### src/rtl/mips_ctrl_pkg.sv
// Shared encodings for the pipelined MIPS control path: opcodes, functs,
// ALU codes, datapath mux selects and the HI/LO sequencer state.
package mips_ctrl_pkg;

   localparam logic [5:0] OP_RTYPE = 6'h00;
   localparam logic [5:0] OP_LW    = 6'h23;
   localparam logic [5:0] OP_SW    = 6'h2B;
   localparam logic [5:0] OP_BEQ   = 6'h04;
   localparam logic [5:0] OP_BNE   = 6'h05;
   localparam logic [5:0] OP_ADDI  = 6'h08;
   localparam logic [5:0] OP_J     = 6'h02;
   localparam logic [5:0] OP_JAL   = 6'h03;

   localparam logic [5:0] FN_ADD   = 6'h20;
   localparam logic [5:0] FN_SUB   = 6'h22;
   localparam logic [5:0] FN_AND   = 6'h24;
   localparam logic [5:0] FN_OR    = 6'h25;
   localparam logic [5:0] FN_SLT   = 6'h2A;
   localparam logic [5:0] FN_JR    = 6'h08;
   localparam logic [5:0] FN_MULT  = 6'h18;
   localparam logic [5:0] FN_DIV   = 6'h1A;
   localparam logic [5:0] FN_MFHI  = 6'h10;
   localparam logic [5:0] FN_MFLO  = 6'h12;

   localparam logic [2:0] ALU_ADD  = 3'b010;
   localparam logic [2:0] ALU_SUB  = 3'b110;
   localparam logic [2:0] ALU_AND  = 3'b000;
   localparam logic [2:0] ALU_OR   = 3'b001;
   localparam logic [2:0] ALU_SLT  = 3'b111;

   localparam logic [1:0] PCSEL_PC4 = 2'b00;
   localparam logic [1:0] PCSEL_BR  = 2'b01;
   localparam logic [1:0] PCSEL_J   = 2'b10;
   localparam logic [1:0] PCSEL_JR  = 2'b11;

   localparam logic [1:0] M2R_ALU  = 2'b00;
   localparam logic [1:0] M2R_MEM  = 2'b01;
   localparam logic [1:0] M2R_PC4  = 2'b10;
   localparam logic [1:0] M2R_HILO = 2'b11;

   localparam logic [1:0] RDST_RT  = 2'b00;
   localparam logic [1:0] RDST_RD  = 2'b01;
   localparam logic [1:0] RDST_RA  = 2'b10;

   typedef enum logic {
      SEQ_IDLE = 1'b0,
      SEQ_BUSY = 1'b1
   } seq_state_t;

endpackage

### src/rtl/md_sequencer.sv
// HI/LO occupancy tracker: a start strobe holds the unit busy for the
// mult or div latency, counted down to zero before returning to idle.
module md_sequencer
   import mips_ctrl_pkg::*;
#(
   parameter int MULT_LATENCY = 4,
   parameter int DIV_LATENCY  = 8,
   parameter int CNT_W        = 4
) (
   input  logic i_clk,
   input  logic i_rst,
   input  logic i_start,
   input  logic i_op,
   output logic o_busy
);

   seq_state_t       r_state, w_state_next;
   logic [CNT_W-1:0] r_cnt, w_cnt_next;

   always_ff @(posedge i_clk or posedge i_rst) begin
      if (i_rst) begin
         r_state <= SEQ_IDLE;
         r_cnt   <= '0;
      end else begin
         r_state <= w_state_next;
         r_cnt   <= w_cnt_next;
      end
   end

   // Counter holds latency-1 so a latency of 1 gives a single busy cycle.
   always_comb begin
      w_state_next = r_state;
      w_cnt_next   = r_cnt;
      case (r_state)
         SEQ_IDLE: begin
            if (i_start) begin
               w_state_next = SEQ_BUSY;
               w_cnt_next   = i_op ? CNT_W'(DIV_LATENCY - 1) : CNT_W'(MULT_LATENCY - 1);
            end
         end
         SEQ_BUSY: begin
            if (r_cnt == '0) w_state_next = SEQ_IDLE;
            else             w_cnt_next   = r_cnt - 1'b1;
         end
         default: w_state_next = SEQ_IDLE;
      endcase
   end

   assign o_busy = (r_state == SEQ_BUSY);

endmodule

### src/rtl/pipelined_control_unit.sv
// ID-stage decode and branch resolution, plus the control fields carried
// through ID/EX, EX/MEM and MEM/WB, with HI/LO hazard stalling.
module pipelined_control_unit
   import mips_ctrl_pkg::*;
#(
   parameter int ALUCTRL_W    = 3,
   parameter int MULT_LATENCY = 4,
   parameter int DIV_LATENCY  = 8,
   parameter int CNT_W        = 4
) (
   input  logic                 i_clk,
   input  logic                 i_rst,
   input  logic [5:0]           i_Op,
   input  logic [5:0]           i_funct,
   input  logic                 i_EqualD,
   input  logic                 i_FlushE,
   output logic                 o_PCSrcD,
   output logic [1:0]           o_PC_SelD,
   output logic                 o_BranchD,
   output logic                 o_JumpRD,
   output logic                 o_LoadD,
   output logic                 o_IllegalD,
   output logic                 o_MdStallD,
   output logic                 o_RegWriteE,
   output logic                 o_RegWriteM,
   output logic                 o_RegWriteW,
   output logic [1:0]           o_MemtoRegE,
   output logic [1:0]           o_MemtoRegW,
   output logic                 o_MemWriteE,
   output logic                 o_MemWriteM,
   output logic [ALUCTRL_W-1:0] o_ALUControlE,
   output logic                 o_ALUSrcE,
   output logic [1:0]           o_RegDstE,
   output logic                 o_LoadE,
   output logic                 o_MdStartE,
   output logic                 o_MdOpE,
   output logic                 o_MdSelHiE,
   output logic                 o_MdBusy
);

   logic       w_rw, w_mw, w_alusrc, w_load, w_md, w_mdop, w_hilo, w_selhi;
   logic       w_beq, w_bne, w_j, w_jr, w_illegal, w_taken, w_bubble;
   logic [1:0] w_m2r, w_regdst;
   logic [2:0] w_alu;

   always_comb begin
      w_rw = 1'b0;  w_mw = 1'b0;  w_alusrc = 1'b0; w_load = 1'b0;
      w_md = 1'b0;  w_mdop = 1'b0; w_hilo = 1'b0;  w_selhi = 1'b0;
      w_beq = 1'b0; w_bne = 1'b0; w_j = 1'b0;      w_jr = 1'b0;
      w_illegal = 1'b0;
      w_m2r = M2R_ALU; w_regdst = RDST_RT; w_alu = ALU_AND;
      case (i_Op)
         OP_RTYPE: begin
            case (i_funct)
               FN_ADD:  begin w_rw = 1'b1; w_regdst = RDST_RD; w_alu = ALU_ADD; end
               FN_SUB:  begin w_rw = 1'b1; w_regdst = RDST_RD; w_alu = ALU_SUB; end
               FN_AND:  begin w_rw = 1'b1; w_regdst = RDST_RD; w_alu = ALU_AND; end
               FN_OR:   begin w_rw = 1'b1; w_regdst = RDST_RD; w_alu = ALU_OR;  end
               FN_SLT:  begin w_rw = 1'b1; w_regdst = RDST_RD; w_alu = ALU_SLT; end
               FN_JR:   w_jr = 1'b1;
               FN_MULT: w_md = 1'b1;
               FN_DIV:  begin w_md = 1'b1; w_mdop = 1'b1; end
               FN_MFHI: begin
                  w_rw = 1'b1; w_regdst = RDST_RD; w_m2r = M2R_HILO;
                  w_hilo = 1'b1; w_selhi = 1'b1;
               end
               FN_MFLO: begin
                  w_rw = 1'b1; w_regdst = RDST_RD; w_m2r = M2R_HILO; w_hilo = 1'b1;
               end
               default: w_illegal = 1'b1;
            endcase
         end
         OP_LW:   begin w_rw = 1'b1; w_alusrc = 1'b1; w_m2r = M2R_MEM; w_alu = ALU_ADD; w_load = 1'b1; end
         OP_SW:   begin w_mw = 1'b1; w_alusrc = 1'b1; w_alu = ALU_ADD; end
         OP_BEQ:  begin w_beq = 1'b1; w_alu = ALU_SUB; end
         OP_BNE:  begin w_bne = 1'b1; w_alu = ALU_SUB; end
         OP_ADDI: begin w_rw = 1'b1; w_alusrc = 1'b1; w_alu = ALU_ADD; end
         OP_J:    w_j = 1'b1;
         OP_JAL:  begin w_j = 1'b1; w_rw = 1'b1; w_regdst = RDST_RA; w_m2r = M2R_PC4; end
         default: w_illegal = 1'b1;
      endcase
   end

   // A HI/LO user may not leave ID while the unit is starting or occupied.
   assign o_MdStallD = (w_md | w_hilo) & (o_MdBusy | o_MdStartE);
   assign w_taken    = (w_beq & i_EqualD) | (w_bne & ~i_EqualD);
   assign o_PCSrcD   = ~o_MdStallD & (w_j | w_jr | w_taken);
   assign o_PC_SelD  = ~o_PCSrcD ? PCSEL_PC4 :
                       w_jr      ? PCSEL_JR  :
                       w_j       ? PCSEL_J   : PCSEL_BR;
   assign o_BranchD  = w_beq | w_bne;
   assign o_JumpRD   = w_jr;
   assign o_LoadD    = w_load;
   assign o_IllegalD = w_illegal;
   assign w_bubble   = i_FlushE | o_MdStallD | w_illegal;

   logic                 r_RegWriteE, r_MemWriteE, r_ALUSrcE, r_LoadE;
   logic                 r_MdStartE, r_MdOpE, r_MdSelHiE;
   logic [1:0]           r_MemtoRegE, r_RegDstE;
   logic [ALUCTRL_W-1:0] r_ALUControlE;
   logic                 r_RegWriteM, r_MemWriteM, r_RegWriteW;
   logic [1:0]           r_MemtoRegM, r_MemtoRegW;

   always_ff @(posedge i_clk or posedge i_rst) begin
      if (i_rst) begin
         r_RegWriteE <= 1'b0; r_MemWriteE <= 1'b0; r_ALUSrcE <= 1'b0; r_LoadE <= 1'b0;
         r_MdStartE  <= 1'b0; r_MdOpE     <= 1'b0; r_MdSelHiE <= 1'b0;
         r_MemtoRegE <= '0;   r_RegDstE   <= '0;   r_ALUControlE <= '0;
         r_RegWriteM <= 1'b0; r_MemWriteM <= 1'b0; r_MemtoRegM <= '0;
         r_RegWriteW <= 1'b0; r_MemtoRegW <= '0;
      end else begin
         r_RegWriteE   <= w_rw     & ~w_bubble;
         r_MemWriteE   <= w_mw     & ~w_bubble;
         r_ALUSrcE     <= w_alusrc & ~w_bubble;
         r_LoadE       <= w_load   & ~w_bubble;
         r_MdStartE    <= w_md     & ~w_bubble;
         r_MdOpE       <= w_mdop   & ~w_bubble;
         r_MdSelHiE    <= w_selhi  & ~w_bubble;
         r_MemtoRegE   <= w_bubble ? M2R_ALU : w_m2r;
         r_RegDstE     <= w_bubble ? RDST_RT : w_regdst;
         r_ALUControlE <= w_bubble ? '0 : ALUCTRL_W'(w_alu);
         r_RegWriteM   <= r_RegWriteE;
         r_MemWriteM   <= r_MemWriteE;
         r_MemtoRegM   <= r_MemtoRegE;
         r_RegWriteW   <= r_RegWriteM;
         r_MemtoRegW   <= r_MemtoRegM;
      end
   end

   assign o_RegWriteE   = r_RegWriteE;
   assign o_MemWriteE   = r_MemWriteE;
   assign o_ALUSrcE     = r_ALUSrcE;
   assign o_LoadE       = r_LoadE;
   assign o_MdStartE    = r_MdStartE;
   assign o_MdOpE       = r_MdOpE;
   assign o_MdSelHiE    = r_MdSelHiE;
   assign o_MemtoRegE   = r_MemtoRegE;
   assign o_RegDstE     = r_RegDstE;
   assign o_ALUControlE = r_ALUControlE;
   assign o_RegWriteM   = r_RegWriteM;
   assign o_MemWriteM   = r_MemWriteM;
   assign o_RegWriteW   = r_RegWriteW;
   assign o_MemtoRegW   = r_MemtoRegW;

   md_sequencer #(
      .MULT_LATENCY (MULT_LATENCY),
      .DIV_LATENCY  (DIV_LATENCY),
      .CNT_W        (CNT_W)
   ) u_md_sequencer (
      .i_clk   (i_clk),
      .i_rst   (i_rst),
      .i_start (r_MdStartE),
      .i_op    (r_MdOpE),
      .o_busy  (o_MdBusy)
   );

endmodule

### config.mk
export PLATFORM = ihp-sg13g2
export DESIGN_NAME = pipelined_control_unit
export DESIGN_NICKNAME = d
export VERILOG_FILES = /design/src/rtl/mips_ctrl_pkg.sv /design/src/rtl/md_sequencer.sv /design/src/rtl/pipelined_control_unit.sv
export SDC_FILE = /design/constraint.sdc
export NUM_CORES = 1
export LEC_CHECK = 0
export ABC_CLOCK_PERIOD_IN_PS = 1000
export BUFFER_PORTS_ARGS = -buffer_cell sg13g2_buf_1
export CAP_MARGIN = 0
export CORE_UTILIZATION = 50
export DETAILED_ROUTE_END_ITERATION = 12
export GPL_ROUTABILITY_DRIVEN = 0
export PLACE_DENSITY = 0.83
export REMOVE_ABC_BUFFERS = 1
export SKIP_LAST_GASP = 1
export SLEW_MARGIN = 10
export SYNTH_ARGS = -nofsm -noshare
export SYNTH_HDL_FRONTEND = slang
export SYNTH_SLANG_ARGS = --single-unit
### constraint.sdc
create_clock -name i_clk -period 1 [get_ports i_clk]
set_input_delay 0.1 -clock i_clk [delete_from_list [all_inputs] [get_ports i_clk]]
set_output_delay 0.1 -clock i_clk [all_outputs]
set_load 0.02 [all_outputs]
### ihp-sg13g2_excerpts/config.mk
# Excerpt of ihp-sg13g2/config.mk
# The design's config.mk overrides what is set with ?=.
export DONT_USE_CELLS += \
sg13g2_lgcp_1 \
sg13g2_sighold \
sg13g2_slgcp_1 \
sg13g2_dfrbp_2
export MIN_ROUTING_LAYER    ?= Metal2
export MAX_ROUTING_LAYER    ?= Metal5
### ihp-sg13g2_excerpts/tech.lef
# Excerpt of ihp-sg13g2/lef/sg13g2_tech.lef
LAYER Metal2
  TYPE ROUTING ;
  DIRECTION VERTICAL ;
  PITCH 0.48 ;
  WIDTH 0.20 ;
END Metal2
LAYER Metal3
  TYPE ROUTING ;
  DIRECTION HORIZONTAL ;
  PITCH 0.42 ;
  WIDTH 0.20 ;
END Metal3
LAYER Metal4
  TYPE ROUTING ;
  DIRECTION VERTICAL ;
  PITCH 0.48 ;
  WIDTH 0.20 ;
END Metal4
LAYER Metal5
  TYPE ROUTING ;
  DIRECTION HORIZONTAL ;
  PITCH 0.42 ;
  WIDTH 0.20 ;
END Metal5
# Excerpt of ihp-sg13g2/lef/sg13g2_stdcell.lef
SITE CoreSite
  CLASS CORE ;
  SIZE 0.48 BY 3.78 ;
END CoreSite
### ihp-sg13g2_excerpts/setRC.tcl
# Excerpt of ihp-sg13g2/setRC.tcl
# Resistance in kohm and capacitance in pF, per um of wire. Final timing uses extracted values instead.
set_layer_rc -layer Metal2 -resistance 2.53519E-03 -capacitance 1.69121E-04
set_layer_rc -layer Metal3 -resistance 1.54329E-03 -capacitance 1.82832E-04
set_layer_rc -layer Metal4 -resistance 6.31424E-04 -capacitance 1.66454E-04
set_layer_rc -layer Metal5 -resistance 6.84051E-04 -capacitance 8.57431E-05
set_wire_rc -signal -resistance 2.07259E-03 -capacitance 1.73072E-04
set_wire_rc -clock -resistance 2.48603E-03 -capacitance 1.44812E-04
### ihp-sg13g2_excerpts/cells.lib
/* An excerpt, not the whole library; the values are those that the flow read. Cells: for some kinds
   of gate, the type with the most total area after synthesis (run 1). It also covers part of the
   worst setup path after layout (run 1). Delay tables are given for some arcs of that path, cut to
   the rows and columns near its slews and loads. Of an arc's conditions, only those that set its
   delay on the path are kept. Everything else is left out. */
/* ihp-sg13g2/lib/sg13g2_stdcell_typ_1p20V_25C.lib */
library (sg13g2_stdcell_typ_1p20V_25C) {
  delay_model : table_lookup;
  capacitive_load_unit (1,pf);
  leakage_power_unit : "1pW";
  time_unit : "1ns";
  voltage_unit : "1V";
  nom_temperature : 25;
  nom_voltage : 1.2;
  operating_conditions (sg13g2_stdcell_typ_1p20V_25C) {
    process : 1;
    temperature : 25;
    voltage : 1.2;
  }
  lu_table_template (TIMING_DELAY_7x7ds1) {
    variable_1 : input_net_transition;
    variable_2 : total_output_net_capacitance;
  }
  cell (sg13g2_a221oi_1) {
    area : 14.5152;
    pin (Y) {
      direction : "output";
      function : "!((A1*A2)+(B1*B2)+C1)";
      timing () {
        related_pin : "A1";
        timing_sense : negative_unate;
        timing_type : combinational;
        when : "(A2 * B1 * !B2 * !C1)";
        cell_rise (TIMING_DELAY_7x7ds1) {
          index_1 ("0.0186, 0.0966");
          index_2 ("0.001, 0.0234");
          values ( \
            "0.10679, 0.30735", \
            "0.135137, 0.3378" \
          );
        }
      }
    }
    pin (A1) {
      direction : "input";
      capacitance : 0.00296655;
    }
    pin (A2) {
      direction : "input";
      capacitance : 0.00300247;
    }
    pin (B1) {
      direction : "input";
      capacitance : 0.00292453;
    }
    pin (B2) {
      direction : "input";
      capacitance : 0.00302059;
    }
    pin (C1) {
      direction : "input";
      capacitance : 0.0028559;
    }
  }
  cell (sg13g2_buf_2) {
    area : 9.072;
    pin (X) {
      direction : "output";
      function : "A";
      timing () {
        related_pin : "A";
        timing_sense : positive_unate;
        timing_type : combinational;
        cell_rise (TIMING_DELAY_7x7ds1) {
          index_1 ("0.0966, 0.174");
          index_2 ("0.001, 0.0468");
          values ( \
            "0.0935084, 0.164723", \
            "0.117733, 0.190429" \
          );
        }
        cell_fall (TIMING_DELAY_7x7ds1) {
          index_1 ("0.0186, 0.0966");
          index_2 ("0.001, 0.0468, 0.078");
          values ( \
            "0.0610477, 0.122568, 0.157706", \
            "0.0973287, 0.160149, 0.195372" \
          );
        }
      }
    }
    pin (A) {
      direction : "input";
      capacitance : 0.00261926;
    }
  }
  cell (sg13g2_buf_8) {
    area : 23.5872;
    pin (X) {
      direction : "output";
      function : "A";
      timing () {
        related_pin : "A";
        timing_sense : positive_unate;
        timing_type : combinational;
        cell_fall (TIMING_DELAY_7x7ds1) {
          index_1 ("0.0186, 0.0966");
          index_2 ("0.001, 0.1872, 0.312");
          values ( \
            "0.0630408, 0.128584, 0.164302", \
            "0.100198, 0.166951, 0.202729" \
          );
        }
      }
    }
    pin (A) {
      direction : "input";
      capacitance : 0.00856578;
    }
  }
  cell (sg13g2_dfrbpq_1) {
    area : 48.9888;
    cell_leakage_power : 510.516;
    pin (Q) {
      direction : "output";
      function : "IQ";
    }
    pin (CLK) {
      direction : "input";
      capacitance : 0.00276968;
    }
    pin (D) {
      direction : "input";
      capacitance : 0.00141962;
    }
    pin (RESET_B) {
      direction : "input";
      capacitance : 0.00508666;
    }
    ff (IQ,IQN) {
      clear : "RESET_B'";
      clocked_on : "CLK";
      next_state : "D";
    }
  }
  cell (sg13g2_inv_1) {
    area : 5.4432;
    cell_leakage_power : 63.0032;
    pin (Y) {
      direction : "output";
      function : "!(A)";
    }
    pin (A) {
      direction : "input";
      capacitance : 0.00286745;
    }
  }
  cell (sg13g2_nand2_1) {
    area : 7.2576;
    cell_leakage_power : 81.2456;
    pin (Y) {
      direction : "output";
      function : "!(A*B)";
    }
    pin (A) {
      direction : "input";
      capacitance : 0.00288593;
    }
    pin (B) {
      direction : "input";
      capacitance : 0.00297812;
    }
  }
  cell (sg13g2_nor4_1) {
    area : 10.8864;
    cell_leakage_power : 99.7618;
    pin (Y) {
      direction : "output";
      function : "!(A+B+C+D)";
    }
    pin (A) {
      direction : "input";
      capacitance : 0.00298675;
    }
    pin (B) {
      direction : "input";
      capacitance : 0.003003;
    }
    pin (C) {
      direction : "input";
      capacitance : 0.00297233;
    }
    pin (D) {
      direction : "input";
      capacitance : 0.00283259;
    }
  }
  cell (sg13g2_nor4_2) {
    area : 21.7728;
    pin (Y) {
      direction : "output";
      function : "!(A+B+C+D)";
      timing () {
        related_pin : "C";
        timing_sense : negative_unate;
        timing_type : combinational;
        cell_fall (TIMING_DELAY_7x7ds1) {
          index_1 ("0.0186, 0.0966");
          index_2 ("0.001, 0.0468");
          values ( \
            "0.0275481, 0.0803355", \
            "0.0563988, 0.127426" \
          );
        }
      }
    }
    pin (A) {
      direction : "input";
      capacitance : 0.00575888;
    }
    pin (B) {
      direction : "input";
      capacitance : 0.00571716;
    }
    pin (C) {
      direction : "input";
      capacitance : 0.00567206;
    }
    pin (D) {
      direction : "input";
      capacitance : 0.00553397;
    }
  }
  cell (sg13g2_or3_1) {
    area : 12.7008;
    pin (X) {
      direction : "output";
      function : "(A+B+C)";
      timing () {
        related_pin : "A";
        timing_sense : positive_unate;
        timing_type : combinational;
        cell_fall (TIMING_DELAY_7x7ds1) {
          index_1 ("0.0186, 0.0966, 0.174");
          index_2 ("0.001, 0.0234");
          values ( \
            "0.132965, 0.207909", \
            "0.159973, 0.235072", \
            "0.178827, 0.255109" \
          );
        }
      }
    }
    pin (A) {
      direction : "input";
      capacitance : 0.00259423;
    }
    pin (B) {
      direction : "input";
      capacitance : 0.00252763;
    }
    pin (C) {
      direction : "input";
      capacitance : 0.00240308;
    }
  }
  cell (sg13g2_xnor2_1) {
    area : 14.5152;
    pin (Y) {
      direction : "output";
      function : "!(A^B)";
      timing () {
        related_pin : "A";
        timing_sense : non_unate;
        timing_type : combinational;
        cell_rise (TIMING_DELAY_7x7ds1) {
          index_1 ("0.0186, 0.0966");
          index_2 ("0.001, 0.0234");
          values ( \
            "0.0543961, 0.186415", \
            "0.0819378, 0.218583" \
          );
        }
      }
    }
    pin (A) {
      direction : "input";
      capacitance : 0.00562179;
    }
    pin (B) {
      direction : "input";
      capacitance : 0.00508831;
    }
  }
}
# Word-level counts from Yosys, hierarchy flattened
# Cells that the tools add are included.
[totals] regBits=26 inputBits=16 out_inout_bits=28 word_cells=111
[classes] addsub=1 eq_ne=19 muxes=39 n_bitwise=23 n_reduce_logical=12
[ops] cell="$eq A6 B6 Y1 const B" n=7
[ops] cell="$eq A6 B5 Y1 const B" n=4
[ops] cell="$mux W1" n=21
[ops] cell="$reduce_or A7 Y1" n=2
[ops] cell="$eq A6 B2 Y1 const B" n=2
[ops] cell="$eq A6 B3 Y1 const B" n=2
[ops] cell="$eq A6 B4 Y1 const B" n=2
[ops] cell="$mux W2" n=6
[ops] cell="$pmux W3 S4" n=1
[ops] cell="$and A1 B1 Y1" n=11
[ops] cell="$reduce_or A10 Y1" n=1
[ops] cell="$pmux W3 S3" n=1
[ops] cell="$mux W4" n=2
[ops] cell="$or A1 B1 Y1" n=8
[ops] cell="$pmux W4 S2" n=1
[ops] cell="$reduce_or A2 Y1" n=4
[ops] cell="$logic_not A6 Y1" n=1
[ops] cell="$mux W3" n=2
[ops] cell="$pmux W1 S2" n=3
[ops] cell="$pmux W2 S3" n=1
[ops] cell="$reduce_or A3 Y1" n=2
[ops] cell="$logic_not A4 Y1" n=1
[ops] cell="$ne A2 B2 Y1 const B" n=2
[ops] cell="$not A1 Y1" n=4
[ops] cell="3 further kinds" n=3

# Depth between registers and ports, before layout
# Gate-level depths: netlist (run 1).
[depth] word_depth=10 mapped_depth=5

# By module
# A second synthesis (run 1) with hierarchy kept.
[hier_totals] cells_unflattened=141 hier_area_um2=2344.1
[by_module_without_submodules] mod="pipelined_control_unit" instances=1 cells_each=112 area_each_um2=1876.0 seq_area_each_um2=1028.8
[by_module_without_submodules] mod="md_sequencer" instances=1 cells_each=29 area_each_um2=468.1 seq_area_each_um2=244.9

# Worst setup path before layout (run 1)
# OpenSTA, ideal clock, no wires.
[synth_path] path_type="input to register" from="in i_Op[3]" to="reg r_MdSelHiE, in the netlist o_MdSelHiE" setup_ns=0.127 t_arrival_ns=0.745 path_slack_ns=0.128 path_stages=5 path_buffers=1 cell_sequence="nor3_2 > nand3_1 > o21ai_1 > buf_8 > nor4_1"
[synth_between] elab_chain_len=8 word_cells_on_any_way=19 classes_between="7 x eq/ne; 4 x mux; 6 x bitwise; 2 x reduce/logical"
[synth_rtl] item="from (decl)" line_no="pipelined_control_unit.sv:13" source="input logic [5:0] i_Op,"
[synth_rtl] item="$logic_not A6 Y1" line_no="pipelined_control_unit.sv:52" source="case (i_Op)"
[synth_rtl] item="$mux W1" line_no="pipelined_control_unit.sv:52"
[synth_rtl] item="$or A1 B1 Y1" line_no="pipelined_control_unit.sv:85" source="assign o_MdStallD = (w_md | w_hilo) & (o_MdBusy | o_MdStartE);"
[synth_rtl] item="$and A1 B1 Y1" line_no="pipelined_control_unit.sv:85"
[synth_rtl] item="$or A1 B1 Y1 (2 in a row)" line_no="pipelined_control_unit.sv:95" source="assign w_bubble = i_FlushE | o_MdStallD | w_illegal;"
[synth_rtl] item="$not A1 Y1" line_no="pipelined_control_unit.sv:118" source="r_MdSelHiE <= w_selhi & ~w_bubble;"
[synth_rtl] item="$and A1 B1 Y1 (*)" line_no="pipelined_control_unit.sv:118"
[synth_rtl] item="to (signal assigned)" line_no="pipelined_control_unit.sv:118"
[synth_rtl] item="to (decl)" line_no="pipelined_control_unit.sv:98" source="logic r_MdStartE, r_MdOpE, r_MdSelHiE;"
# Every way passes the cells marked *; elsewhere a longest branch is shown, timed or not.
# A chain may end at the register's enable or synchronous reset.

# Final worst setup path (run 1)
[layout_path] from="in i_funct[5]" to="out o_IllegalD"
[layout_between] elab_chain_len=4 word_cells_on_any_way=13 classes_between="10 x eq/ne; 2 x mux; 1 x reduce/logical"
[layout_rtl] item="from (decl)" line_no="pipelined_control_unit.sv:14" source="input logic [5:0] i_funct,"
[layout_rtl] item="$eq A6 B6 Y1, or another cell as far along" line_no="pipelined_control_unit.sv:54" source="case (i_funct)"
[layout_rtl] item="$reduce_or A10 Y1 (no line) (*)"
[layout_rtl] item="$mux W1 (*)" line_no="pipelined_control_unit.sv:54"
[layout_rtl] item="$pmux W1 S2 (*)" line_no="pipelined_control_unit.sv:52"
[layout_rtl] item="to (decl)" line_no="pipelined_control_unit.sv:22" source="output logic o_IllegalD,"
# Marks and branches as above.

# The excerpt's cells in the synthesized netlist (run 1)
[synth_cells_by_type] cell_type="dfrbpq_1" n=26 area_um2=1273.7
[synth_cells_by_type] cell_type="nor4_1" n=9 area_um2=98.0
[synth_cells_by_type] cell_type="inv_1" n=16 area_um2=87.1
[synth_cells_by_type] cell_type="nand2_1" n=11 area_um2=79.8
[synth_cells_by_type] cell_type="buf_8" n=1 area_um2=23.6
[synth_cells_by_type] cell_type="a221oi_1" n=1 area_um2=14.5
[synth_cells_by_type] cell_type="xnor2_1" n=1 area_um2=14.5
[synth_cells_by_type] cell_type="or3_1" n=1 area_um2=12.7
[synth_cells_by_type] cell_type="types not in the excerpt (18)" n=62 area_um2=604.2
[synth_cells_by_type] cell_type="total" n=128 area_um2=2208.1

# Cell delays on the worst setup path of the routed design (run 1)
# With extracted wires. A load is pins plus wire; the timer also models wire resistance, so a delay can differ from the table's value at that load.
[layout_launch] path_type="input to output" input_arrival_ns=0.1000
[layout_path_arcs] cell_type="buf_2" pins="A->X" edge_in_out="fall->fall" input_wire_delay_ns=0.0001 input_slew_ns=0.0001 fanout=2 output_load_pF=0.0141 arc_delay_ns=0.0699
[layout_path_arcs] cell_type="buf_8" pins="A->X" edge_in_out="fall->fall" input_wire_delay_ns=0.0002 input_slew_ns=0.0331 fanout=3 output_load_pF=0.0188 arc_delay_ns=0.0762
[layout_path_arcs] cell_type="xnor2_1" pins="A->Y" edge_in_out="fall->rise" input_wire_delay_ns=0.0003 input_slew_ns=0.0229 fanout=1 output_load_pF=0.0070 arc_delay_ns=0.0911
[layout_path_arcs] cell_type="nor4_2" pins="C->Y" edge_in_out="rise->fall" input_wire_delay_ns=0.0001 input_slew_ns=0.0957 fanout=2 output_load_pF=0.0111 arc_delay_ns=0.0716
[layout_path_arcs] cell_type="or3_1" pins="A->X" edge_in_out="fall->fall" input_wire_delay_ns=0.0002 input_slew_ns=0.0598 fanout=1 output_load_pF=0.0088 arc_delay_ns=0.1732
[layout_path_arcs] cell_type="a221oi_1" pins="A1->Y" edge_in_out="fall->rise" input_wire_delay_ns=0.0001 input_slew_ns=0.0501 fanout=1 output_load_pF=0.0045 arc_delay_ns=0.1494
[layout_path_arcs] cell_type="buf_2" pins="A->X" edge_in_out="rise->rise" input_wire_delay_ns=0.0000 input_slew_ns=0.1242 fanout=1 output_load_pF=0.0223 arc_delay_ns=0.1354
[layout_path_end] t_arrival_ns=0.8680 required_time_ns=0.9000 path_slack_ns=0.0320

==> results of run 1 <==
-- registers in the layout, summed over array words and instances, names as in the netlist, 2 cells and up --
| signal | cells |
|---|---|
| o_ALUControlE | 3 |
| r_MemtoRegM | 2 |
| o_MemtoRegE | 2 |
| o_RegDstE | 2 |
| o_MemtoRegW | 2 |
| u_md_sequencer.r_cnt | 4 |
-- what timing repair did --
action                     CTS  global route
pin swaps                    1             7
setup endpoints to repair    3             6
setup buffers                1             7
resized for setup            3             9
-- synth_stat cells, drive strengths merged, types with 3 or more instances --
| cell | count |
|---|---|
| nand3 | 4 |
| inv | 16 |
| dfrbpq | 26 |
| and2 | 3 |
| a21o | 4 |
| nand2 | 11 |
| nand2b | 5 |
| nor3 | 11 |
| a21oi | 6 |
| nor2 | 7 |
| nor4 | 9 |
| o21ai | 8 |
| nor2b | 3 |
-- final timing paths --
kind | to | slack (ns) | cells after the start
max | o_IllegalD | 0.03 | 7
min | o_MdStartE | 0.11 | 3
max reg2reg | o_ALUControlE[0] | 0.13 | 4
min reg2reg | o_MemtoRegW[0] | 0.20 | 0
max in group asynchronous | o_MdSelHiE | 0.49 | 3
min in group asynchronous | r_MemtoRegM[1] | 0.22 | 2
-- layer usage --
layer / vias to the layer above / share of wire / track usage
Metal5: - / 0 / 0
Metal4: 0 / 0.048 / 0
Metal3: 55 / 0.42 / 0.08913
Metal2: 532 / 0.53 / 0.1738
Metal1: 633 / - / -
-- through the flow --
stage	setup slack, ns	hold WS, ns	std cells
floorplan	0.01311	0.1603	126
global placement	0.01684	0.1874	200
detailed placement	-0.03825	0.1899	200
CTS	0.004280	0.1081	208
global route	-0.009516	0.09959	215
finish	0.03203	0.1146	215
-- worst max-delay path: cells and delay by family --
| kind | cells | cell delay [ns] |
|---|---|---|
| compound gates | 1 | 0.15 |
| xor+xnor | 1 | 0.09 |
| simple gates | 2 | 0.24 |
| buf+inv | 3 | 0.29 |
-- cell families after synthesis --
family / synth area share
flip-flops: 0.5768
AND/OR/NAND/NOR: 0.2646
AO/OA/AOI/OAI: 0.09201
buffers and inverters: 0.05341
XOR/XNOR: 0.01315
-- report_power, final --
part / switching (mW) / internal [mW]
registers: 0.0160 / 1.43
logic: 0.0981 / 0.0675
clock network: 0.193 / 0.107
total: 0.307 / 1.61
-- area by class of cell --
cell class                      count  area, um^2  area share
Clock buffer                        5       45.36     0.01567
Clock inverter                      2       10.89    0.003762
Inverter                           16       87.09     0.03009
Multi-Input combinational cell     84       854.6      0.2953
Sequential cell                    26        1276      0.4408
Timing Repair Buffer               82       620.5      0.2144
==> Implementation_results.wiki, run 1 <==
{| class="wikitable"
! Metric !! Value
|-
| Htree depth || 2
|-
| Final antenna-violating net count || 0
|-
| Peak VDD IR || between 2000 and 2500 uV
|-
| Post-synthesis instance area || 2208 um^2
|-
| Largest buffer count on any clock path || 2
|-
| Origin of the worst setup path || i_funct[5]
|-
| Number of buffers created by CTS || 5
|-
| Tightest Pin Transition || 0.2209 ns
|-
| Initial antenna violation count || 0
|-
| Number of detailed-route iterations in the first pass || 4
|-
| Hold violation count in the final report || 0
|-
| Distinct cell type count after synthesis || 26
|-
| Tapcells inserted || 0
|-
| Final setup violating endpoints || 0
|-
| Upper clock frequency limit || around 1000 MHz
|-
| Clock latency on the worst-skew pair || 0.19 ns
|-
| First-pass GRT wire length || 7272 um
|-
| Post-synthesis instance total || approximately 130
|-
| Standard cell area after detailed placement || between 2000 and 3000 um^2
|-
| Post-CTS Hold Fix Bufs || 0
|-
| Biggest fanout along the worst timing path || 3
|-
| Top cell type's share of synthesized area || 0.5768
|-
| Port Buffers || 43
|-
| Top area cells in the synthesized netlist || sg13g2_dfrbpq_1 58%, sg13g2_nor4_1 4.4%, sg13g2_inv_1 3.9%
|-
| Die Wd || 101.5 um
|-
| Area of the core || around 4200 um^2
|-
| Type of destination of the critical path || primary output
|-
| Drt first-iter violations || 120
|-
| Global-route total usage across every layer || 0.06276
|-
| Path category of the worst min-delay check || in -> reg
|-
| Clock tree from TritonCTS || built
|-
| Fraction of the core area covered by cells at the end of the flow || 0.6848
|-
| Post-synth top area cell || sg13g2_dfrbpq_1
|-
| Pins over their fanout limit || 0
|-
| Arr. time, crit path || between 0.8 and 0.9 ns
|-
| Count of antenna diodes in the layout || 0
|-
| Critical path class || in -> out
|-
| Pin count of the biggest net entering global routing || 9
|-
| Total of fill cells in the finished design || 200
|-
| Per-cell routed wire length || between 20 and 25 um
|-
| Leading cell type in the layout, fill and taps excluded || sg13g2_buf_1
|-
| Leading cell types in the layout, fill and taps excluded || 76 x sg13g2_buf_1, 25 x sg13g2_dfrbpq_1, 18 x sg13g2_inv_1
|-
| PnR Total Power || between 1.5 and 2 mW
|-
| Share of synthesized area occupied by flip-flops and latches || 0.5768
|-
| Root buf cell || sg13g2_buf_2
|-
| Clock slew seen by the registers of the worst setup and hold paths || 0.07 ns
|-
| Relative slew slack || 0.9119
|-
| Vias in the first global route || around 1100
|-
| Metal2 Wirelength || approximately 2500 um
|-
| HP Start || i_FlushE
|-
| Initial core utilization || 0.5225
|-
| Layout net count || between 200 and 250
|-
| Post-route design area || around 2900 um^2
|-
| Data required time of the worst path || 0.90 ns
|-
| Remaining routing DRC violations || 0
|-
| Overflow left after global routing || 0
|-
| Via count || between 1000 and 1500
|-
| Total power density per cell area || approximately 660 nW/um^2
|-
| Cells along the critical path || buf_2 -> buf_8 -> xnor2_1 -> nor4_2 -> or3_1 -> a221oi_1 -> buf_2
|-
| Via-per-instance ratio || 5.674
|-
| Metal3 wire length || a little under 2000 um
|-
| Cell with the largest stage delay on the worst path || sg13g2_or3_1
|-
| Setup TNS || 0 ns
|-
| CTS sink cnt || 26
|-
| Final critical delay including setup and external delays || approximately 0.97 ns
|-
| Leakage Power || 98.35 nW
|-
| Number of flip-flops and latches in the synthesized netlist || 26
|-
| Number of maximum-capacitance violations || 0
|-
| Post-route fraction of the period consumed by the critical path || 0.9680
|-
| Run status || finished, final reports clean
|-
| Unrepaired setup endpoints after global routing || true
|-
| Crit start category || primary input
|-
| Beginning of the worst register-to-register path || u_md_sequencer.o_busy
|-
| Count of pins on the block boundary || 44
|-
| Vertical extent of the die || slightly above 100 um
|-
| Floorplan die area || 10290 um^2
|-
| Share of layout cells above drive strength 1 || 0.08837
|-
| Mean Syn Cell Area || around 17 um^2
|-
| Aggregate routed wire length || 4630 um
|-
| Synth warnings || 1
|-
| Routed length on Metal4 || 220 um
|-
| Count of standard-cell rows || 17
|-
| Post-synth top flop || sg13g2_dfrbpq_1
|-
| Library cell appearing most often on the critical path || sg13g2_buf_2
|-
| Worst-case clock skew || between 0.008 and 0.009 ns
|-
| Detailed placement HPWL || about 3800 um
|-
| Synth-to-Final Area Change || 31.06%
|-
| Final-report max-slew violation count || 0
|-
| CP peak stage delay || 0.17 ns
|}
Note: power is estimated with default switching activity, not from simulation.
==> inputs of run 2 (changes only) <==
--- a/config.mk
+++ b/config.mk
@@ -9,6 +9,7 @@
 export BUFFER_PORTS_ARGS = -buffer_cell sg13g2_buf_1
 export CAP_MARGIN = 0
 export CORE_UTILIZATION = 50
+export CTS_CLUSTER_SIZE = 6
 export DETAILED_ROUTE_END_ITERATION = 12
 export GPL_ROUTABILITY_DRIVEN = 0
 export PLACE_DENSITY = 0.83
==> constraint.sdc (replaced) <==
create_clock -name i_clk -period 1 [get_ports i_clk]
set_input_delay 0.15 -clock i_clk [delete_from_list [all_inputs] [get_ports i_clk]]
set_output_delay 0.15 -clock i_clk [all_outputs]
set_load 0.02 [all_outputs]
==> Implementation_results.wiki, run 2 (synthesis results as in run 1) <==
{| class="wikitable"
! Metric !! Value
|-
| Clock tree from TritonCTS || built
|-
| Number of cells traversed by the worst hold path || 3
|-
| Per-cell routed wire length || about 22 um
|-
| Port Buffers || 43
|-
| Beginning of the worst register-to-register path || u_md_sequencer.o_busy
|-
| Layout net count || 261
|-
| Count of antenna diodes in the layout || 0
|-
| Overflow left after global routing || 0
|-
| Total power density per cell area || between 500 and 600 nW/um^2
|-
| First-pass GRT wire length || 8294 um
|-
| Largest buffer count on any clock path || 2
|-
| Via count || 1378
|-
| CTS sink cnt || 26
|-
| Worst reg2reg endpoint || u_md_sequencer.r_cnt[0]
|-
| Metal3 wire length || ~2000 um
|-
| Type of destination of the critical path || primary output
|-
| Unrepaired setup endpoints after global routing || true
|-
| Tightest Pin Transition || ~0.22 ns
|-
| Run status || finished, violations left
|-
| Pins over their fanout limit || 0
|-
| Count of pins on the block boundary || 44
|-
| Worst-case clock skew || around 0.0065 ns
|-
| Remaining routing DRC violations || 0
|-
| Upper clock frequency limit || between 900 and 1000 MHz
|-
| Post-CTS Hold Fix Bufs || 0
|-
| Vertical extent of the die || 101.5 um
|-
| Final-report max-slew violation count || 0
|-
| Relative slew slack || 0.9135
|-
| Leading cell types in the layout, fill and taps excluded || 88 x sg13g2_buf_1, 26 x sg13g2_dfrbpq_1, 20 x sg13g2_buf_2
|-
| Data required time of the worst path || about 0.85 ns
|-
| Leakage Power || between 70 and 80 nW
|-
| Number of maximum-capacitance violations || 0
|-
| Floorplan die area || ~10000 um^2
|-
| Global-route total usage across every layer || 0.07294
|-
| Biggest fanout along the worst timing path || 3
|-
| PnR Total Power || roughly 2.0 mW
|-
| Max reg flops || 4
|-
| Total of fill cells in the finished design || approximately 190
|-
| HP Start || i_FlushE
|-
| Clock slew seen by the registers of the worst setup and hold paths || 0.07 ns
|-
| Routed length on Metal4 || ~470 um
|-
| Final setup violating endpoints || 5
|-
| Hold Crit Endpoint || o_MdStartE
|-
| Root buf cell || sg13g2_buf_2
|-
| Die Wd || 101.5 um
|-
| Initial antenna violation count || 0
|-
| Metal2 Wirelength || roughly 2800 um
|-
| Number of detailed-route iterations in the first pass || 4
|-
| Path category of the worst min-delay check || in -> reg
|-
| Clock latency on the worst-skew pair || roughly 0.2 ns
|-
| Arr. time, crit path || ~0.94 ns
|-
| Initial core utilization || 0.5225
|-
| Multi-input gate area in the final layout || a little under 900 um^2
|-
| Aggregate routed wire length || 5304 um
|-
| Cell depth of the worst flop-to-flop path || 4
|-
| Register ranked first by flip-flop count || u_md_sequencer.r_cnt
|-
| Post-route fraction of the period consumed by the critical path || 1.089
|-
| Area of the core || 4226 um^2
|-
| Synth-to-Final Area Change || 49.30%
|-
| Post-layout worst setup margin || -0.08879 ns
|-
| Crit start category || primary input
|-
| Vias in the first global route || 1343
|-
| Count of standard-cell rows || 17
|-
| Failing checks || setup timing
|-
| Critical path class || in -> out
|-
| Final critical delay including setup and external delays || 1.089 ns
|-
| Htree depth || 2
|-
| Drt first-iter violations || 86
|-
| Tapcells inserted || 0
|-
| Via-per-instance ratio || 5.624
|-
| Pin count of the biggest net entering global routing || 9
|-
| Leading cell type in the layout, fill and taps excluded || sg13g2_buf_1
|-
| Fraction of the core area covered by cells at the end of the flow || 0.7802
|-
| Peak VDD IR || around 2100 uV
|-
| Share of layout cells above drive strength 1 || 0.1714
|-
| Number of buffers created by CTS || 5
|-
| Hold violation count in the final report || 0
|-
| Register-to-register setup slack || around 0.090 ns
|-
| Top routing layer in use || Metal4
|-
| Final antenna-violating net count || 0
|-
| Detailed placement HPWL || roughly 3700 um
|-
| Footprint of the flip-flops and latches || ~1300 um^2
|}
run 2: what timing repair did:
item	4_1_cts	5_1_grt
cloned	0	0
setup buffers	20	3
gates resized for setup	13	23
endpoints found under the setup margin	6	14
pin swaps	5	14
run 2: area by class of cell:
class                           count  area share
Clock inverter                      2    0.003302
Inverter                           16     0.02752
Timing Repair Buffer              112      0.3032
Clock buffer                        5     0.01376
Multi-Input combinational cell     84      0.2658
Sequential cell                    26      0.3864
run 2: critical path, cell delays in order:
cell	delay (ns)
sg13g2_buf_16	0.06
sg13g2_nor3_2	0.13
sg13g2_buf_2	0.12
sg13g2_nand3_1	0.11
sg13g2_nand2b_1	0.17
sg13g2_nand3_1	0.09
sg13g2_buf_2	0.12
run 2: layer usage:
layer	vias to the layer above	track usage
Metal2	614	0.2076
Metal5	-	0
Metal3	70	0.09326
Metal4	0	0.008455
Metal1	694	-
run 2: worst max-delay path by stage:
| stage | from | to | slack [ns] | cells after the start |
|---|---|---|---|---|
| 2_1_floorplan | i_Op[3] | o_RegWriteE | -0.04 | 4 |
| 4_1_cts | i_funct[5] | o_IllegalD | -0.01 | 7 |
| 5_1_grt | i_Op[3] | o_PCSrcD | -0.18 | 7 |
| 3_5_place_dp | i_funct[5] | o_IllegalD | -0.11 | 7 |
| 6_report | i_Op[3] | o_PCSrcD | -0.09 | 7 |
| 3_3_place_gp | i_Op[3] | o_MdStallD | -0.02 | 6 |
run 2: through the flow:
stage / hold WS, ns / setup WS, ns / setup TNS [ns] / cells / cell area, um^2
after floorplan: 0.1836 / -0.03689 / -0.08887 / 126 / 2177
after global placement: 0.1878 / -0.02118 / -0.1187 / 217 / 2849
after detailed placement: 0.1940 / -0.1145 / -0.5649 / 217 / 2849
after CTS: 0.1647 / -0.01015 / -0.01599 / 244 / 3110
after global routing: 0.1631 / -0.1809 / -0.6893 / 245 / 3297
final: 0.1783 / -0.08879 / -0.1984 / 245 / 3297
run 2: power by group:
group | switching, mW | internal [mW]
registers | 0.0160 | 1.43
clock network | 0.198 | 0.107
logic | 0.109 | 0.105
==> inputs of run 3 (changes only) <==
--- a/config.mk
+++ b/config.mk
@@ -8,11 +8,12 @@
 export ABC_CLOCK_PERIOD_IN_PS = 1000
 export BUFFER_PORTS_ARGS = -buffer_cell sg13g2_buf_1
 export CAP_MARGIN = 0
-export CORE_UTILIZATION = 50
-export CTS_CLUSTER_SIZE = 6
+export CORE_MARGIN = 35
+export CORE_UTILIZATION = 52
+export CTS_BUF_LIST = sg13g2_buf_8
 export DETAILED_ROUTE_END_ITERATION = 12
 export GPL_ROUTABILITY_DRIVEN = 0
-export PLACE_DENSITY = 0.83
+export PLACE_DENSITY = 0.86
 export REMOVE_ABC_BUFFERS = 1
 export SKIP_LAST_GASP = 1
 export SLEW_MARGIN = 10
==> Implementation_results.wiki, run 3 (synthesis results as in run 1) <==
{| class="wikitable"
! Metric !! Value
|-
| Aggregate routed wire length || approximately 6100 um
|-
| Leading cell type in the layout, fill and taps excluded || sg13g2_buf_1
|-
| Final antenna-violating net count || 0
|-
| Number of maximum-capacitance violations || 0
|-
| Failing checks || setup timing
|-
| Multi-input gate area in the final layout || 907.2 um^2
|-
| Final critical delay including setup and external delays || 1.037 ns
|-
| Cell depth of the worst flop-to-flop path || 4
|-
| Share of layout cells above drive strength 1 || 0.1842
|-
| Number of detailed-route iterations in the first pass || 4
|-
| Max reg flops || 4
|-
| Pins over their fanout limit || 0
|-
| Arr. time, crit path || approximately 0.9 ns
|-
| Crit start category || primary input
|-
| First-pass GRT wire length || 8575 um
|-
| Unrepaired setup endpoints after global routing || true
|-
| Total power density per cell area || between 700 and 800 nW/um^2
|-
| Clock slew seen by the registers of the worst setup and hold paths || 0.03 ns
|-
| Capture point of the worst path || o_PCSrcD
|-
| Largest buffer count on any clock path || 2
|-
| Vias in the first global route || between 1000 and 1500
|-
| Floorplan die area || ~18000 um^2
|-
| Setup TNS || -0.1241 ns
|-
| Area of the core || approximately 3900 um^2
|-
| Run status || finished, violations left
|-
| Final-report max-slew violation count || 0
|-
| Critical path class || in -> out
|-
| Worst-case clock skew || between 0.002 and 0.0025 ns
|-
| Upper clock frequency limit || ~960 MHz
|-
| Port Buffers || 43
|-
| Post-CTS Hold Fix Bufs || 0
|-
| Clock latency on the worst-skew pair || around 0.14 ns
|-
| Count of pins on the block boundary || 44
|-
| Biggest fanout along the worst timing path || 4
|-
| Hold violation count in the final report || 0
|-
| Detailed placement HPWL || 4500 um
|-
| Global-route total usage across every layer || 0.04306
|-
| Root buf cell || sg13g2_buf_8
|-
| Tapcells inserted || 0
|-
| Beginning of the worst register-to-register path || u_md_sequencer.o_busy
|-
| Fraction of the core area covered by cells at the end of the flow || 0.8296
|-
| Hold Slack || between 0.15 and 0.2 ns
|-
| Register-to-register setup slack || approximately 0.090 ns
|-
| Peak VDD IR || 5190 uV
|-
| Drt first-iter violations || around 120
|-
| Overflow left after global routing || 0
|-
| Remaining routing DRC violations || 0
|-
| Initial antenna violation count || 0
|-
| Path category of the worst min-delay check || reg -> reg
|-
| Post-layout worst setup margin || -0.03682 ns
|-
| Initial core utilization || 0.5634
|-
| Pin count of the biggest net entering global routing || 9
|-
| Register ranked first by flip-flop count || u_md_sequencer.r_cnt
|-
| Footprint of the flip-flops and latches || 1274 um^2
|-
| Layout net count || approximately 240
|-
| Vertical extent of the die || between 100 and 150 um
|-
| Per-cell routed wire length || between 20 and 30 um
|-
| Leading cell types in the layout, fill and taps excluded || 73 x sg13g2_buf_1, 26 x sg13g2_dfrbpq_1, 17 x sg13g2_inv_1
|-
| Count of antenna diodes in the layout || 0
|-
| Origin of the worst setup path || i_funct[1]
|-
| Clock tree from TritonCTS || built
|-
| Number of buffers created by CTS || 5
|-
| Tightest Pin Transition || 0.2262 ns
|-
| Total of fill cells in the finished design || between 100 and 150
|-
| Worst reg2reg endpoint || o_MdOpE
|-
| Count of standard-cell rows || 16
|-
| Leakage Power || between 60 and 70 nW
|-
| Final setup violating endpoints || 5
|-
| Type of destination of the critical path || primary output
|-
| Relative slew slack || 0.9098
|-
| Htree depth || 2
|-
| CTS sink cnt || 26
|-
| Synth-to-Final Area Change || 47.25%
|-
| Via count || approximately 1400
|-
| Via-per-instance ratio || roughly 6
|-
| Data required time of the worst path || 0.85 ns
|-
| Die Wd || between 100 and 150 um
|-
| Post-route fraction of the period consumed by the critical path || 1.037
|}
## run 3: per-layer routing
layer / global-route usage / share of wire / vias to the layer above / wire length (um)
Metal5: 0 / 0.00099 / - / 6
Metal4: 0 / 0.066 / 4 / 402
Metal3: 0.06394 / 0.41 / 84 / 2477
Metal2: 0.1137 / 0.52 / 610 / 3168
Metal1: - / - / 661 / -
## run 3: how the worst min path moves through the flow
stage	from	end	slack [ns]	depth (start not counted)
after floorplan	r_MemtoRegM[0]	o_MemtoRegW[0]	0.18	0
after global placement	r_MemtoRegM[0]	o_MemtoRegW[0]	0.19	0
after detailed placement	r_MemtoRegM[1]	o_MemtoRegW[1]	0.19	0
after CTS	r_MemtoRegM[1]	o_MemtoRegW[1]	0.20	0
after global routing	r_MemtoRegM[1]	o_MemtoRegW[1]	0.20	0
final	r_MemtoRegM[1]	o_MemtoRegW[1]	0.20	0
## run 3: where the power goes
part / internal, mW / switching, mW
registers: 1.45 / 0.0182
clock network: 0.375 / 0.233
logic: 0.0946 / 0.109
total: 1.92 / 0.360
## run 3: metrics by stage
| stage | cells | setup WS [ns] | instance area [um^2] | power [mW] |
|---|---|---|---|---|
| 2_1_floorplan | 126 | -0.03689 | 2177 | 1.548 |
| 3_3_place_gp | 209 | -0.04370 | 2791 | 1.624 |
| 3_5_place_dp | 209 | -0.09079 | 2791 | 1.636 |
| 4_1_cts | 227 | -0.01873 | 3074 | 2.256 |
| 5_1_grt | 228 | -0.07555 | 3251 | 2.338 |
| 6_report | 228 | -0.03682 | 3251 | 2.277 |
## run 3: critical path, stage by stage
cell	delay [ns]
sg13g2_buf_1	0.09
sg13g2_inv_1	0.07
sg13g2_buf_1	0.10
sg13g2_nand2_1	0.08
sg13g2_or3_2	0.23
sg13g2_nand3_1	0.06
sg13g2_buf_2	0.11
## run 3: timing repair
| action | CTS | global route |
|---|---|---|
| setup endpoints to repair | 6 | 22 |
| setup buffers | 12 | 2 |
| pin swaps | 12 | 9 |
| gates resized for setup | 16 | 20 |
## run 3: layout make-up
cell class                 count  share of cell area
sequential                    26              0.3917
multi-input combinational     84              0.2790
timing repair buffer          95              0.2623
clock buffer                   5             0.03627
inverter                      16             0.02734
clock inverter                 2            0.003348
